[config.mk]
export PLATFORM = ihp-sg13g2
export DESIGN_NAME = text_console_ctrl
export DESIGN_NICKNAME = d
export VERILOG_FILES = /design/src/rtl/text_console_ctrl.sv
export SDC_FILE = /design/constraint.sdc
export NUM_CORES = 1
export LEC_CHECK = 0
export ABC_CLOCK_PERIOD_IN_PS = 2550
export BUFFER_PORTS_ARGS = -buffer_cell sg13g2_buf_2
export CAP_MARGIN = 40
export CORE_MARGIN = 25
export CORE_UTILIZATION = 63
export DETAILED_ROUTE_END_ITERATION = 8
export PLACE_DENSITY = 0.95
export SLEW_MARGIN = 25
export SYNTH_ARGS = -nofsm -noshare
export SYNTH_HDL_FRONTEND = slang
export SYNTH_SLANG_ARGS = --single-unit
[constraint.sdc]
create_clock -name cpu_clk -period 2.55 [get_ports cpu_clk]
set_clock_uncertainty 0.15 [all_clocks]
set_input_delay 0 -clock cpu_clk [delete_from_list [all_inputs] [get_ports cpu_clk]]
set_output_delay 0 -clock cpu_clk [all_outputs]
set_load 0.1 [all_outputs]
[src/rtl/text_console_ctrl.sv]
// Console command sequencer for the CPU-side (port A) of the character frame buffer.
// Handles put-char, clear, set-cursor, and the one-line scroll-up that follows a bottom-row newline.
module text_console_ctrl #(
  parameter int         H_SIZE    = 80,
  parameter int         V_SIZE    = 60,
  parameter logic [7:0] FILL_CHAR = 8'h20,
  parameter int         RD_LAT    = 2
) (
  input  logic        cpu_clk,
  input  logic        rst_n,
  input  logic        cmd_valid,
  output logic        cmd_ready,
  input  logic [1:0]  cmd_op,
  input  logic [7:0]  cmd_char,
  input  logic [6:0]  cmd_col,
  input  logic [5:0]  cmd_row,
  output logic [12:0] fb_adrs,
  output logic [7:0]  fb_wdata,
  output logic        fb_we,
  input  logic [7:0]  fb_rdata,
  output logic [6:0]  cursor_col,
  output logic [5:0]  cursor_row,
  output logic        busy,
  output logic [2:0]  state_dbg
);

  localparam logic [6:0] COL_MAX  = 7'(H_SIZE - 1);
  localparam logic [5:0] ROW_MAX  = 6'(V_SIZE - 1);
  localparam int         LW       = (RD_LAT > 1) ? $clog2(RD_LAT) : 1;
  localparam logic [LW-1:0] LAT_LAST = LW'(RD_LAT - 1);

  localparam logic [1:0] OP_PUTC   = 2'b00;
  localparam logic [1:0] OP_CLEAR  = 2'b01;
  localparam logic [1:0] OP_SETCUR = 2'b10;

  typedef enum logic [2:0] {
    IDLE    = 3'd0,
    PUT     = 3'd1,
    SC_RD   = 3'd2,
    SC_WR   = 3'd3,
    SC_FILL = 3'd4,
    CLR     = 3'd5
  } state_t;

  state_t        state, state_next;
  logic [6:0]    col_next;
  logic [5:0]    row_next;
  logic [12:0]   adrs_next;
  logic [7:0]    wdata_next;
  logic          we_next;
  logic [5:0]    walk_row, walk_row_next;
  logic [6:0]    walk_col, walk_col_next;
  logic [LW-1:0] lat_cnt, lat_cnt_next;
  logic          sc_pend, sc_pend_next;
  logic          scroll_go;

  // Handshake: a command transfers on the cpu_clk edge where cmd_valid && cmd_ready;
  // cmd_ready is high only in IDLE and the command fields are sampled only on that edge.
  assign cmd_ready = (state == IDLE);
  assign busy      = ~cmd_ready;
  assign state_dbg = state;

  always_comb begin
    state_next    = state;
    col_next      = cursor_col;
    row_next      = cursor_row;
    adrs_next     = fb_adrs;
    wdata_next    = fb_wdata;
    we_next       = 1'b0;
    walk_row_next = walk_row;
    walk_col_next = walk_col;
    lat_cnt_next  = lat_cnt;
    sc_pend_next  = sc_pend;
    scroll_go     = 1'b0;

    case (state)
      IDLE: begin
        if (cmd_valid) begin
          case (cmd_op)
            OP_PUTC: begin
              case (cmd_char)
                8'h08: if (cursor_col != 7'd0) col_next = cursor_col - 7'd1;
                8'h0D: col_next = 7'd0;
                8'h0A: begin
                  col_next = 7'd0;
                  if (cursor_row == ROW_MAX) scroll_go = 1'b1;
                  else row_next = cursor_row + 6'd1;
                end
                default: begin
                  state_next = PUT;
                  we_next    = 1'b1;
                  adrs_next  = {cursor_row, cursor_col};
                  wdata_next = cmd_char;
                  if (cursor_col == COL_MAX) begin
                    col_next = 7'd0;
                    if (cursor_row == ROW_MAX) sc_pend_next = 1'b1;
                    else row_next = cursor_row + 6'd1;
                  end else begin
                    col_next = cursor_col + 7'd1;
                  end
                end
              endcase
            end
            OP_CLEAR: begin
              state_next    = CLR;
              we_next       = 1'b1;
              adrs_next     = 13'd0;
              wdata_next    = FILL_CHAR;
              walk_row_next = 6'd0;
              walk_col_next = 7'd0;
            end
            OP_SETCUR: begin
              col_next = (cmd_col > COL_MAX) ? COL_MAX : cmd_col;
              row_next = (cmd_row > ROW_MAX) ? ROW_MAX : cmd_row;
            end
            default: ;
          endcase
        end
      end

      // The cursor already advanced on acceptance; only the scroll decision is left.
      PUT: begin
        sc_pend_next = 1'b0;
        if (sc_pend) scroll_go = 1'b1;
        else state_next = IDLE;
      end

      SC_RD: begin
        if (lat_cnt == LAT_LAST) begin
          state_next   = SC_WR;
          we_next      = 1'b1;
          adrs_next    = {walk_row - 6'd1, walk_col};
          wdata_next   = fb_rdata;
          lat_cnt_next = '0;
        end else begin
          lat_cnt_next = lat_cnt + 1'b1;
        end
      end

      SC_WR: begin
        if (walk_col == COL_MAX) begin
          walk_col_next = 7'd0;
          if (walk_row == ROW_MAX) begin
            state_next = SC_FILL;
            we_next    = 1'b1;
            adrs_next  = {ROW_MAX, 7'd0};
            wdata_next = FILL_CHAR;
          end else begin
            state_next    = SC_RD;
            walk_row_next = walk_row + 6'd1;
            adrs_next     = {walk_row + 6'd1, 7'd0};
          end
        end else begin
          state_next    = SC_RD;
          walk_col_next = walk_col + 7'd1;
          adrs_next     = {walk_row, walk_col + 7'd1};
        end
      end

      SC_FILL: begin
        if (walk_col == COL_MAX) begin
          state_next = IDLE;
        end else begin
          walk_col_next = walk_col + 7'd1;
          we_next       = 1'b1;
          adrs_next     = {ROW_MAX, walk_col + 7'd1};
          wdata_next    = FILL_CHAR;
        end
      end

      CLR: begin
        if (walk_col == COL_MAX) begin
          walk_col_next = 7'd0;
          if (walk_row == ROW_MAX) begin
            state_next = IDLE;
            col_next   = 7'd0;
            row_next   = 6'd0;
          end else begin
            walk_row_next = walk_row + 6'd1;
            we_next       = 1'b1;
            adrs_next     = {walk_row + 6'd1, 7'd0};
          end
        end else begin
          walk_col_next = walk_col + 7'd1;
          we_next       = 1'b1;
          adrs_next     = {walk_row, walk_col + 7'd1};
        end
      end

      default: state_next = IDLE;
    endcase

    // Scroll starts by presenting the first source cell, row 1 column 0.
    if (scroll_go) begin
      state_next    = SC_RD;
      walk_row_next = 6'd1;
      walk_col_next = 7'd0;
      lat_cnt_next  = '0;
      adrs_next     = {6'd1, 7'd0};
      we_next       = 1'b0;
    end
  end

  always_ff @(posedge cpu_clk) begin
    if (!rst_n) begin
      state      <= IDLE;
      cursor_col <= 7'd0;
      cursor_row <= 6'd0;
      fb_adrs    <= 13'd0;
      fb_wdata   <= 8'd0;
      fb_we      <= 1'b0;
      walk_row   <= 6'd0;
      walk_col   <= 7'd0;
      lat_cnt    <= '0;
      sc_pend    <= 1'b0;
    end else begin
      state      <= state_next;
      cursor_col <= col_next;
      cursor_row <= row_next;
      fb_adrs    <= adrs_next;
      fb_wdata   <= wdata_next;
      fb_we      <= we_next;
      walk_row   <= walk_row_next;
      walk_col   <= walk_col_next;
      lat_cnt    <= lat_cnt_next;
      sc_pend    <= sc_pend_next;
    end
  end

endmodule

==> results.md, run 1 <==
* Ratio of final minimum period to clock period at 93.0%
* Pins over their fanout limit at 0
* Most common cell after layout, fill and taps aside: buf_2
* Standard cell with the maximum stage delay on the critical path: dlygate4sd3_1
* Tot GR Track Use at 11.0%
* Number of instances in the synthesized netlist at 584
* Final cell utilization of the core at 76.2%
* Top cell family by delay on the critical path: buffers and inverters
* Most used flip-flop cell after synthesis: dfrbpq_1
* Total of buffers placed on input and output ports at 73
* Type of the setup path with the least slack: flip-flop to flip-flop
* Metal2 Track Usage GR at 29.3%
* Worst Max-Slew Pin Slew at 0.551 ns
* Final wirelength at 21,300 um
* Wire length of the first global-routing pass at 32,900 um
* Worst-path maximum fanout at 8
* Reg area at 2600 um2
* Via count at 5,275
* Row count at 29
* Power per unit of standard cell area at 322 nW/um2
* Reported max-cap violation count at 0
* 1st-pass router iterations at 5
* HPWL after detailed placement at 14,900 um
* Hold Crit Class: primary input to flip-flop
* Number of clock sinks seen by CTS at 53
* Max VDD drop at 5.68 mV
* Cell Count, Final, Fillers Out at 743
* Initial antenna violation count at 0
* Metal3 Use GR at 14.8%
* Global routing's busiest layer: Metal2
* Overall power after layout at 2.96 mW
* Postcts setup bufs at 0
* Height of the die at 161 um
* Final worst setup slack at 0.178 ns
* Area of combinational cells with multiple inputs at 4340 um2
* Final hold viol count at 0
* Pre-CTS setup slack at 0.530 ns
* Die Outline Area at 26,000 um2
* Number of buffer and inverter stages on the critical path at 4
* Sort of element at the end of the critical path: flip-flop
* Final number of setup-violating endpoints at 0
* Number of slew-limit violations in the final report at 0
* Remaining antenna violation count at 0
* Global route overflow at 0
* Fraction of final layout cells sized beyond drive strength 1 at 12.8%
* Die span in x at 161 um
* H-tree depth at 3
* Placement Cell Area at 8380 um2
* Leakage at 236 nW
* Total core area at 12,100 um2
* Wirelength per Cell at 28.7 um
* Initial cell density of the core at 64.4%
* Dpl cells at 689
* Syn Std Cell Area at 7790 um2
* Synth cell types at 38
* Total Nets Final at 776
* Clock tree from TritonCTS: built
* Average footprint of a synthesized cell at 13.3 um2
* Total non-filler cell area in the finished layout at 9220 um2
* Tap cell instance count at 0
* Hold slack final at 0.0590 ns
* Most frequent cells in the layout: buf_2 (73), o21ai_1 (64), nor2_1 (60)
* Final-layout fill cell count at 544
* Max-Slew Margin vs Limit at 78.0%
* Vias per Instance at 7.10
* Area added between synthesis and finish at 18.3%
* Number of storage elements in the synthesis netlist at 53
* Outcome: complete, no violations
* Metal4 global-route usage at 1.78%
* Critical Path, Cell by Cell: buf_1 -> buf_1 -> nor2b_1 -> nand2_1 -> nand4_1 -> dlygate4sd3_1 -> nand3_1 -> dlygate4sd3_1
* # DRC at 0
* Required time of the critical path at 2.53 ns
* IO Count at 74
* CP startpoint kind: flip-flop
* Part of the Yosys area used for sequential elements at 33.3%
* Master cell of the clock root buffer: buf_4
* Shortest clock period the worst path allows after layout at 2.37 ns
* Count of yosys warnings during synthesis at 1
* Largest net degree at the start of global routing at 9
* Unrepaired setup endpoints after global routing: no
* Clock-pin slew of the registers on the worst-case setup and hold paths at 0.05 ns
* Highest clock rate at 0.422 GHz
* Number of CTS-inserted buffers at 9
* Signal arrival time at the worst endpoint at 2.35 ns
* 1st-iter DRT viols at 697
* Total Neg Setup Slack at 0 ns
* Via count of the first global-routing pass at 4,791
* Critical path's largest stage delay at 0.39 ns
* Final estimated routing congestion in global placement at 0.552
* Number of diodes added for antenna fixing at 0
* Clock latency on the worst-skew pair at 0.25 ns
* Maximum buffer depth of the clock tree at 2
cells by family after synthesis:
family | Yosys count | synth area share [%]
AND/OR/NAND/NOR | 286 | 33.6
other | 1 | 0.0931
XOR/XNOR | 10 | 1.86
buffers and inverters | 80 | 10.9
AO/OA/AOI/OAI | 152 | 19.5
multiplexers | 2 | 0.722
flip-flops | 53 | 33.3
cell usage after synthesis (4+ instances only):
| cell | number | area (um2) |
|---|---|---|
| o21ai_1 | 64 | 581 |
| nand3_1 | 30 | 272 |
| and3_1 | 7 | 88.9 |
| nor4_1 | 4 | 43.5 |
| and2_1 | 22 | 200 |
| nor2b_1 | 18 | 163 |
| buf_2 | 16 | 145 |
| buf_4 | 6 | 87.1 |
| xnor2_1 | 6 | 87.1 |
| and4_1 | 6 | 87.1 |
| a21o_1 | 5 | 63.5 |
| dfrbpq_1 | 53 | 2600 |
| nand4_1 | 17 | 185 |
| buf_8 | 12 | 283 |
| a21oi_1 | 49 | 445 |
| a22oi_1 | 18 | 195 |
| a221oi_1 | 16 | 232 |
| inv_1 | 20 | 109 |
| nor2_1 | 61 | 443 |
| xor2_1 | 4 | 58.1 |
| buf_1 | 24 | 174 |
| or3_1 | 5 | 63.5 |
| nand2b_1 | 25 | 227 |
| nor3_1 | 32 | 290 |
| nand2_1 | 41 | 298 |
worst register-to-register path, stage by stage, from the launching register on:
cell and delay (ns):
dfrbpq_1 0.22, buf_1 0.18, buf_1 0.19, nor2b_1 0.25, nand2_1 0.34, nand4_1 0.11
dlygate4sd3_1 0.39, nand3_1 0.06, dlygate4sd3_1 0.38
cell type report:
cell class / instances / share of cell area, %
tie cells: 53 / 4.17
clock buffers: 9 / 1.42
clock inverters: 3 / 0.177
inverters: 21 / 1.26
multi-input cells: 450 / 47.1
flip-flops and latches: 53 / 28.2
repair buffers: 154 / 17.7
routing by layer:
metal / up-vias / routed length, um / share of wire, %
Metal4: 35 / 2970 / 14
Metal3: 513 / 8430 / 40
Metal5: - / 181 / 0.85
Metal2: 2370 / 9750 / 46
Metal1: 2357 / - / -
timing repair:
| item | CTS | global route |
|---|---|---|
| endpoints found under the setup margin | 0 | 6 |
| endpoints found under the hold margin | 25 | 0 |
| resized for setup | 0 | 1 |
| hold buffers | 42 | 0 |
power by group:
group	switching (mW)	total (mW)	internal (mW)
sequential	0.0652	1.37	1.30
combinational	0.926	1.27	0.344
clock	0.192	0.327	0.134
state kept, by name, indices dropped and copies added, names as in the netlist, 3 cells and up:
signal,cells
fb_wdata,8
walk_row,6
cursor_row,6
state_dbg,3
cursor_col,7
fb_adrs,13
walk_col,7
path summary, 6_finish.rpt:
kind,from,cells after the start,slack [ns],to
worst max-delay path,state_dbg[2]$_SDFFE_PP0P_,8,0.18,cursor_row[5]$_SDFFE_PN0P_
worst max register to register,state_dbg[2]$_SDFFE_PP0P_,8,0.18,cursor_row[5]$_SDFFE_PN0P_
worst min register to register,fb_adrs[3]$_SDFFE_PP0P_,2,0.16,fb_adrs[3]$_SDFFE_PP0P_
worst min-delay path,cmd_col[1],5,0.06,cursor_col[1]$_SDFFE_PN0P_
Note: power is estimated with default switching activity, not from simulation.
==> run 2, diff against run 1 <==
--- a/config.mk
+++ b/config.mk
@@ -11,7 +11,9 @@
 export CORE_MARGIN = 25
 export CORE_UTILIZATION = 63
 export DETAILED_ROUTE_END_ITERATION = 8
+export HOLD_SLACK_MARGIN = 0.1
 export PLACE_DENSITY = 0.95
+export RECOVER_POWER = 100
 export SLEW_MARGIN = 25
 export SYNTH_ARGS = -nofsm -noshare
 export SYNTH_HDL_FRONTEND = slang
==> results.md, run 2 (synthesized netlist as in run 1, its figures left out) <==
* Outcome: complete, no violations
* Wirelength per Cell at 29.3 um (+2.0%)
* Total Neg Setup Slack at 0 ns (unchanged)
* Die span in x at 161 um (unchanged)
* Number of cells on the critical path at 9 (+1)
* Most common cell after layout, fill and taps aside: buf_1
* Clock latency on the worst-skew pair at 0.24 ns (about the same)
* Reg-to-reg slack, setup at 0.09 ns (-0.08 ns)
* Cell Count, Final, Fillers Out at 757 (+1.9%)
* Number of buffer and inverter stages on the critical path at 3 (-1)
* Critical Path, Cell by Cell: buf_1 -> nand2b_1 -> nor2_2 -> nand3_1 -> a22oi_1 -> nand3_1 -> dlygate4sd3_1 -> a21oi_1 -> dlygate4sd3_1
* Total Nets Final at 790 (+1.8%)
* Register with the highest flop count: fb_adrs
* Worst-path maximum fanout at 8 (unchanged)
* 1st-pass router iterations at 5 (unchanged)
* Clock tree from TritonCTS: built
* Maximum buffer depth of the clock tree at 2 (unchanged)
* Termination of the worst setup path: cursor_row[0]$_SDFFE_PN0P_
* Shortest clock period the worst path allows after layout at 2.46 ns (+0.0831 ns)
* Power per unit of standard cell area at 315 nW/um2 (-2.0%)
* Row count at 29 (unchanged)
* 1st-iter DRT viols at 811 (+16%)
* Area added between synthesis and finish at 20.0%
* Worst Max-Slew Pin Slew at 0.593 ns (+0.0415 ns)
* Die Outline Area at 26,000 um2 (unchanged)
* Area of combinational cells with multiple inputs at 4330 um2 (-0.33%)
* Pre-CTS setup slack at 0.530 ns (unchanged)
* IO Count at 74 (unchanged)
* Dpl cells at 689 (unchanged)
* Number of slew-limit violations in the final report at 0 (unchanged)
* Fraction of final layout cells sized beyond drive strength 1 at 6.74% (-6.0 points)
* Initial cell density of the core at 64.4% (unchanged)
* H-tree depth at 3 (unchanged)
* Tot GR Track Use at 11.5% (+0.46 points)
* Master cell of the clock root buffer: buf_4
* HPWL after detailed placement at 14,900 um (unchanged)
* Required time of the critical path at 2.53 ns (about the same)
* Hold slack final at 0.164 ns (+0.105 ns)
* Largest net degree at the start of global routing at 9 (unchanged)
* Vias per Instance at 7.19 (+1.2%)
* Max VDD drop at 3.40 mV (-40%)
* Overall power after layout at 2.95 mW (-0.52%)
* Postcts setup bufs at 0 (unchanged)
* Final hold viol count at 0 (unchanged)
* Total core area at 12,100 um2 (unchanged)
* Number of CTS-inserted buffers at 9 (unchanged)
* Biggest registers after layout: fb_adrs (13), fb_wdata (8)
* Pins over their fanout limit at 0 (unchanged)
* CP startpoint kind: flip-flop
* Final-layout fill cell count at 526 (-3.3%)
* Ratio of final minimum period to clock period at 96.3% (+3.3 points)
* Standard cell with the maximum stage delay on the critical path: dlygate4sd3_1
* Tap cell instance count at 0 (unchanged)
* Critical path's largest stage delay at 0.42 ns (+0.03 ns)
* Reg area at 2600 um2 (unchanged)
* Type of the setup path with the least slack: flip-flop to flip-flop
* Highest clock rate at 0.407 GHz (-3.4%)
* Final worst setup slack at 0.0948 ns (-0.0831 ns)
* Hold Crit Class: flip-flop to flip-flop
* Critical path startpoint: state_dbg[2]$_SDFFE_PP0P_
* Initial antenna violation count at 0 (unchanged)
* Final number of setup-violating endpoints at 0 (unchanged)
* Reported max-cap violation count at 0 (unchanged)
* Max-Slew Margin vs Limit at 76.4% (-1.7 points)
* Reg-to-reg endpoint: cursor_row[0]$_SDFFE_PN0P_
* Clock-pin slew of the registers on the worst-case setup and hold paths at 0.06 ns (about the same)
* Signal arrival time at the worst endpoint at 2.43 ns (+0.08 ns)
* Height of the die at 161 um (unchanged)
* Wire length of the first global-routing pass at 34,200 um (+3.9%)
* Sort of element at the end of the critical path: flip-flop
* Via count of the first global-routing pass at 4,939 (+3.1%)
* Critical register-to-register path startpoint: state_dbg[2]$_SDFFE_PP0P_
* Unrepaired setup endpoints after global routing: no
* Top cell family by delay on the critical path: buffers and inverters
* Remaining antenna violation count at 0 (unchanged)
* # DRC at 0 (unchanged)
* Via count at 5,441 (+3.1%)
* Total of buffers placed on input and output ports at 73 (unchanged)
* Number of clock sinks seen by CTS at 53 (unchanged)
* Leakage at 231 nW (-2.2%)
* Number of diodes added for antenna fixing at 0 (unchanged)
* Final estimated routing congestion in global placement at 0.552 (unchanged)
* Global route overflow at 0 (unchanged)
* Number of flip-flops in the largest register at 13 (unchanged)
* Number of cells on the worst reg-to-reg path at 9 (+1)
* Final wirelength at 22,200 um (+3.9%)
* Most frequent cells in the layout: buf_1 (81), o21ai_1 (64), nor2_1 (60)
[run 2: cell types whose count changed in the layout (fill, tap and decap cells not counted)]
cell / delta
buf_1: +42
buf_2: -42
dlygate4sd3_1: +14
nand2_1: +1
nand2_2: -1
nor4_1: +1
nor4_2: -1
[run 2: area by class of cell]
type | instances | area share [%]
clock inverters | 3 | 0.175
tie cells | 53 | 4.11
flip-flops and latches | 53 | 27.7
clock buffers | 9 | 1.40
repair buffers | 168 | 19.1
multi-input cells | 450 | 46.3
inverters | 21 | 1.24
[run 2: worst min path at each step]
| stage | depth (start not counted) | slack, ns | start | endpoint |
|---|---|---|---|---|
| after detailed placement | 3 | 0.08 | cmd_col[0] | cursor_col[0]$_SDFFE_PN0P_ |
| final | 2 | 0.16 | fb_adrs[3]$_SDFFE_PP0P_ | fb_adrs[3]$_SDFFE_PP0P_ |
| after CTS | 6 | 0.14 | cmd_char[5] | cursor_col[3]$_SDFFE_PN0P_ |
| after global placement | 3 | 0.07 | cmd_col[0] | cursor_col[0]$_SDFFE_PN0P_ |
| after floorplan | 2 | -0.003 | cmd_col[0] | cursor_col[0]$_SDFFE_PN0P_ |
| after global routing | 6 | 0.19 | cmd_char[4] | cursor_col[3]$_SDFFE_PN0P_ |
[run 2: repair_timing]
action / CTS / global route
hold endpoints to repair: 34 / 0
endpoints found under the setup margin: 0 / 7
hold buffers: 56 / 0
resized for setup: 0 / 1
[run 2: tightest hold or removal path: cells and delay by family (launching register included)]
kind	cells	cell delay [ns]
DFF	1	0.19
and+or+nand+nor	2	0.10
[run 2: per-layer routing]
| layer | wire length (um) | GRT usage, % | up-vias |
|---|---|---|---|
| Metal3 | 8630 | 15.6 | 569 |
| Metal5 | 172 | 0 | - |
| Metal1 | - | - | 2381 |
| Metal4 | 3420 | 1.97 | 25 |
| Metal2 | 9950 | 30.3 | 2466 |
[run 2: where the power goes]
part | switching, mW | internal (mW)
Clock | 0.190 | 0.134
Sequential | 0.0647 | 1.30
Combinational | 0.935 | 0.323
[run 2: per-stage QoR]
step | instance area, um2 | utilization (%)
2_1_floorplan | 8170 | -
3_3_place_gp | 8380 | 69.3
3_5_place_dp | 8380 | 69.3
4_1_cts | 9440 | 78.0
5_1_grt | 9360 | 77.3
6_report | 9360 | 77.3
==> run 3, diff against run 2 <==
--- a/config.mk
+++ b/config.mk
@@ -8,6 +8,7 @@
 export ABC_CLOCK_PERIOD_IN_PS = 2550
 export BUFFER_PORTS_ARGS = -buffer_cell sg13g2_buf_2
 export CAP_MARGIN = 40
+export CORE_ASPECT_RATIO = 0.6
 export CORE_MARGIN = 25
 export CORE_UTILIZATION = 63
 export DETAILED_ROUTE_END_ITERATION = 8
==> results.md, run 3 (synthesized netlist as in run 1, its figures left out) <==
* Outcome: complete, no violations
* Number of cells on the worst reg-to-reg path at 8 (-1)
* 1st-iter DRT viols at 570 (-30%)
* Total core area at 11,900 um2 (-1.7%)
* Leakage at 232 nW (+0.53%)
* Master cell of the clock root buffer: buf_8
* Worst Max-Slew Pin Slew at 0.494 ns (-0.0984 ns)
* Fraction of final layout cells sized beyond drive strength 1 at 6.37% (-0.37 points)
* Sort of element at the end of the critical path: flip-flop
* Tap cell instance count at 0 (unchanged)
* Biggest registers after layout: fb_adrs (13), fb_wdata (8)
* Hold Startpoint: fb_adrs[10]$_SDFFE_PP0P_
* Final number of setup-violating endpoints at 0 (unchanged)
* Postcts setup bufs at 0 (unchanged)
* Wirelength per Cell at 29.5 um (+0.57%)
* Hold Crit Class: flip-flop to flip-flop
* Reg-to-reg slack, setup at 0.12 ns (+0.03 ns)
* Row count at 22 (-24%)
* Total non-filler cell area in the finished layout at 9100 um2 (-2.8%)
* Total Neg Setup Slack at 0 ns (unchanged)
* Most common cell after layout, fill and taps aside: buf_1
* Clock latency on the worst-skew pair at 0.18 ns (-0.06 ns)
* Type of the setup path with the least slack: flip-flop to flip-flop
* Required time of the critical path at 2.44 ns (-0.09 ns)
* Most frequent cells in the layout: buf_1 (79), o21ai_1 (64), nor2_1 (62)
* Die span in x at 194 um (+20%)
* Power per unit of standard cell area at 339 nW/um2 (+7.5%)
* Tot GR Track Use at 11.0% (-0.49 points)
* Final hold viol count at 0 (unchanged)
* Total of buffers placed on input and output ports at 73 (unchanged)
* Number of clock sinks seen by CTS at 53 (unchanged)
* 1st-pass router iterations at 5 (unchanged)
* Clock-pin slew of the registers on the worst-case setup and hold paths at 0.03 ns (-0.03 ns)
* Signal arrival time at the worst endpoint at 2.31 ns (-0.12 ns)
* Cell Count, Final, Fillers Out at 738 (-2.5%)
* Ratio of final minimum period to clock period at 95.2% (-1.1 points)
* Max-Slew Margin vs Limit at 80.3% (+3.9 points)
* Number of diodes added for antenna fixing at 0 (unchanged)
* Shortest clock period the worst path allows after layout at 2.43 ns (-0.0281 ns)
* Register with the highest flop count: fb_adrs
* Dpl cells at 689 (unchanged)
* Die Outline Area at 26,400 um2 (+1.4%)
* Worst-case hold path end point: fb_adrs[10]$_SDFFE_PP0P_
* HPWL after detailed placement at 16,000 um (+7.2%)
* Final wirelength at 21,700 um (-2.0%)
* Wire length of the first global-routing pass at 32,800 um (-4.0%)
* Clock tree from TritonCTS: built
* Maximum buffer depth of the clock tree at 2 (unchanged)
* Total Nets Final at 771 (-2.4%)
* Number of flip-flops in the largest register at 13 (unchanged)
* Highest clock rate at 0.412 GHz (+1.2%)
* Global route overflow at 0 (unchanged)
* Reg-to-reg endpoint: fb_wdata[7]$_SDFFE_PN0P_
* Final-layout fill cell count at 529 (+0.57%)
* Remaining antenna violation count at 0 (unchanged)
* Vias per Instance at 7.00 (-2.6%)
* Final estimated routing congestion in global placement at 0.560 (+1.4%)
* Initial antenna violation count at 0 (unchanged)
* Number of slew-limit violations in the final report at 0 (unchanged)
* Pins over their fanout limit at 0 (unchanged)
* Initial cell density of the core at 65.5% (+1.1 points)
* # DRC at 0 (unchanged)
* Largest net degree at the start of global routing at 9 (unchanged)
* IO Count at 74 (unchanged)
* Unrepaired setup endpoints after global routing: no
* Via count at 5,169 (-5.0%)
* Height of the die at 136 um (-16%)
* Reported max-cap violation count at 0 (unchanged)
* Max VDD drop at 15.5 mV (+350%)
* Placement Cell Area at 8380 um2 (unchanged)
* Critical register-to-register path startpoint: state_dbg[1]$_SDFFE_PN0P_
* Number of CTS-inserted buffers at 9 (unchanged)
* Worst hold path depth at 2 (unchanged)
* Overall power after layout at 3.08 mW (+4.5%)
* Via count of the first global-routing pass at 4,695 (-4.9%)
* Area added between synthesis and finish at 16.7%
* CP startpoint kind: flip-flop
* Worst-path maximum fanout at 8 (unchanged)
* H-tree depth at 3 (unchanged)
==> run 3: cell count changes in the layout (fill, tap and decap cells not counted), sizes merged <==
| cell | previous run | this run |
|---|---|---|
| dlygate4sd3 | 56 | 37 |
==> run 3: area by class of cell <==
class	count	area, um2	area share [%]
Clock buffer	9	212	2.33
Clock inverter	3	16.3	0.179
Inverter	21	114	1.26
Multi-Input combinational cell	450	4300	47.2
Sequential cell	53	2600	28.5
Tie cell	53	385	4.23
Timing Repair Buffer	149	1480	16.2
==> run 3: worst max-delay path, stage by stage, from the launching register on <==
cell and delay, ns:
dfrbpq_1 0.28, buf_1 0.21, nand2b_1 0.26, nor2_1 0.37, buf_1 0.25, a22oi_1 0.13
dlygate4sd3_1 0.45, and2_1 0.09, nor3_1 0.10
==> run 3: metal layers <==
| layer | up-vias | global-route usage [%] | wire length (um) | part of all wire [%] |
|---|---|---|---|---|
| Metal1 | 2344 | - | - | - |
| Metal2 | 2304 | 27.1 | 9450 | 43 |
| Metal3 | 472 | 16.8 | 9320 | 43 |
| Metal4 | 49 | 1.31 | 2650 | 12 |
| Metal5 | - | 0.135 | 312 | 1.4 |
==> run 3: report_power, final <==
group,total [mW],internal [mW],switching [mW]
combinational,1.24,0.305,0.940
clock,0.473,0.263,0.209
sequential,1.36,1.31,0.0561
==> run 3: worst max-delay path by stage <==
stage	start	end	slack, ns
3_5_place_dp	state_dbg[1]$_SDFFE_PN0P_	fb_wdata[1]$_SDFFE_PN0P_	0.53
5_1_grt	state_dbg[1]$_SDFFE_PN0P_	fb_wdata[7]$_SDFFE_PN0P_	0.03
3_3_place_gp	state_dbg[1]$_SDFFE_PN0P_	fb_adrs[0]$_SDFFE_PP0P_	0.57
2_1_floorplan	state_dbg[1]$_SDFFE_PN0P_	fb_adrs[12]$_SDFFE_PP0P_	0.46
4_1_cts	state_dbg[1]$_SDFFE_PN0P_	fb_wdata[1]$_SDFFE_PN0P_	0.25
6_report	state_dbg[1]$_SDFFE_PN0P_	fb_wdata[7]$_SDFFE_PN0P_	0.12
==> run 3: repair_timing <==
action                                 in CTS  in global routing
resized for setup                           0                  0
hold buffers                               37                  0
endpoints found under the hold margin      34                  0
==> run 3: through the flow <==
stage	hold WS, ns	utilization (%)	setup WS, ns
floorplan	-0.00267	-	0.457
global placement	0.0711	70.5	0.572
detailed placement	0.0855	70.5	0.525
CTS	0.136	77.5	0.253
global route	0.171	76.5	0.0327
finish	0.159	76.5	0.123
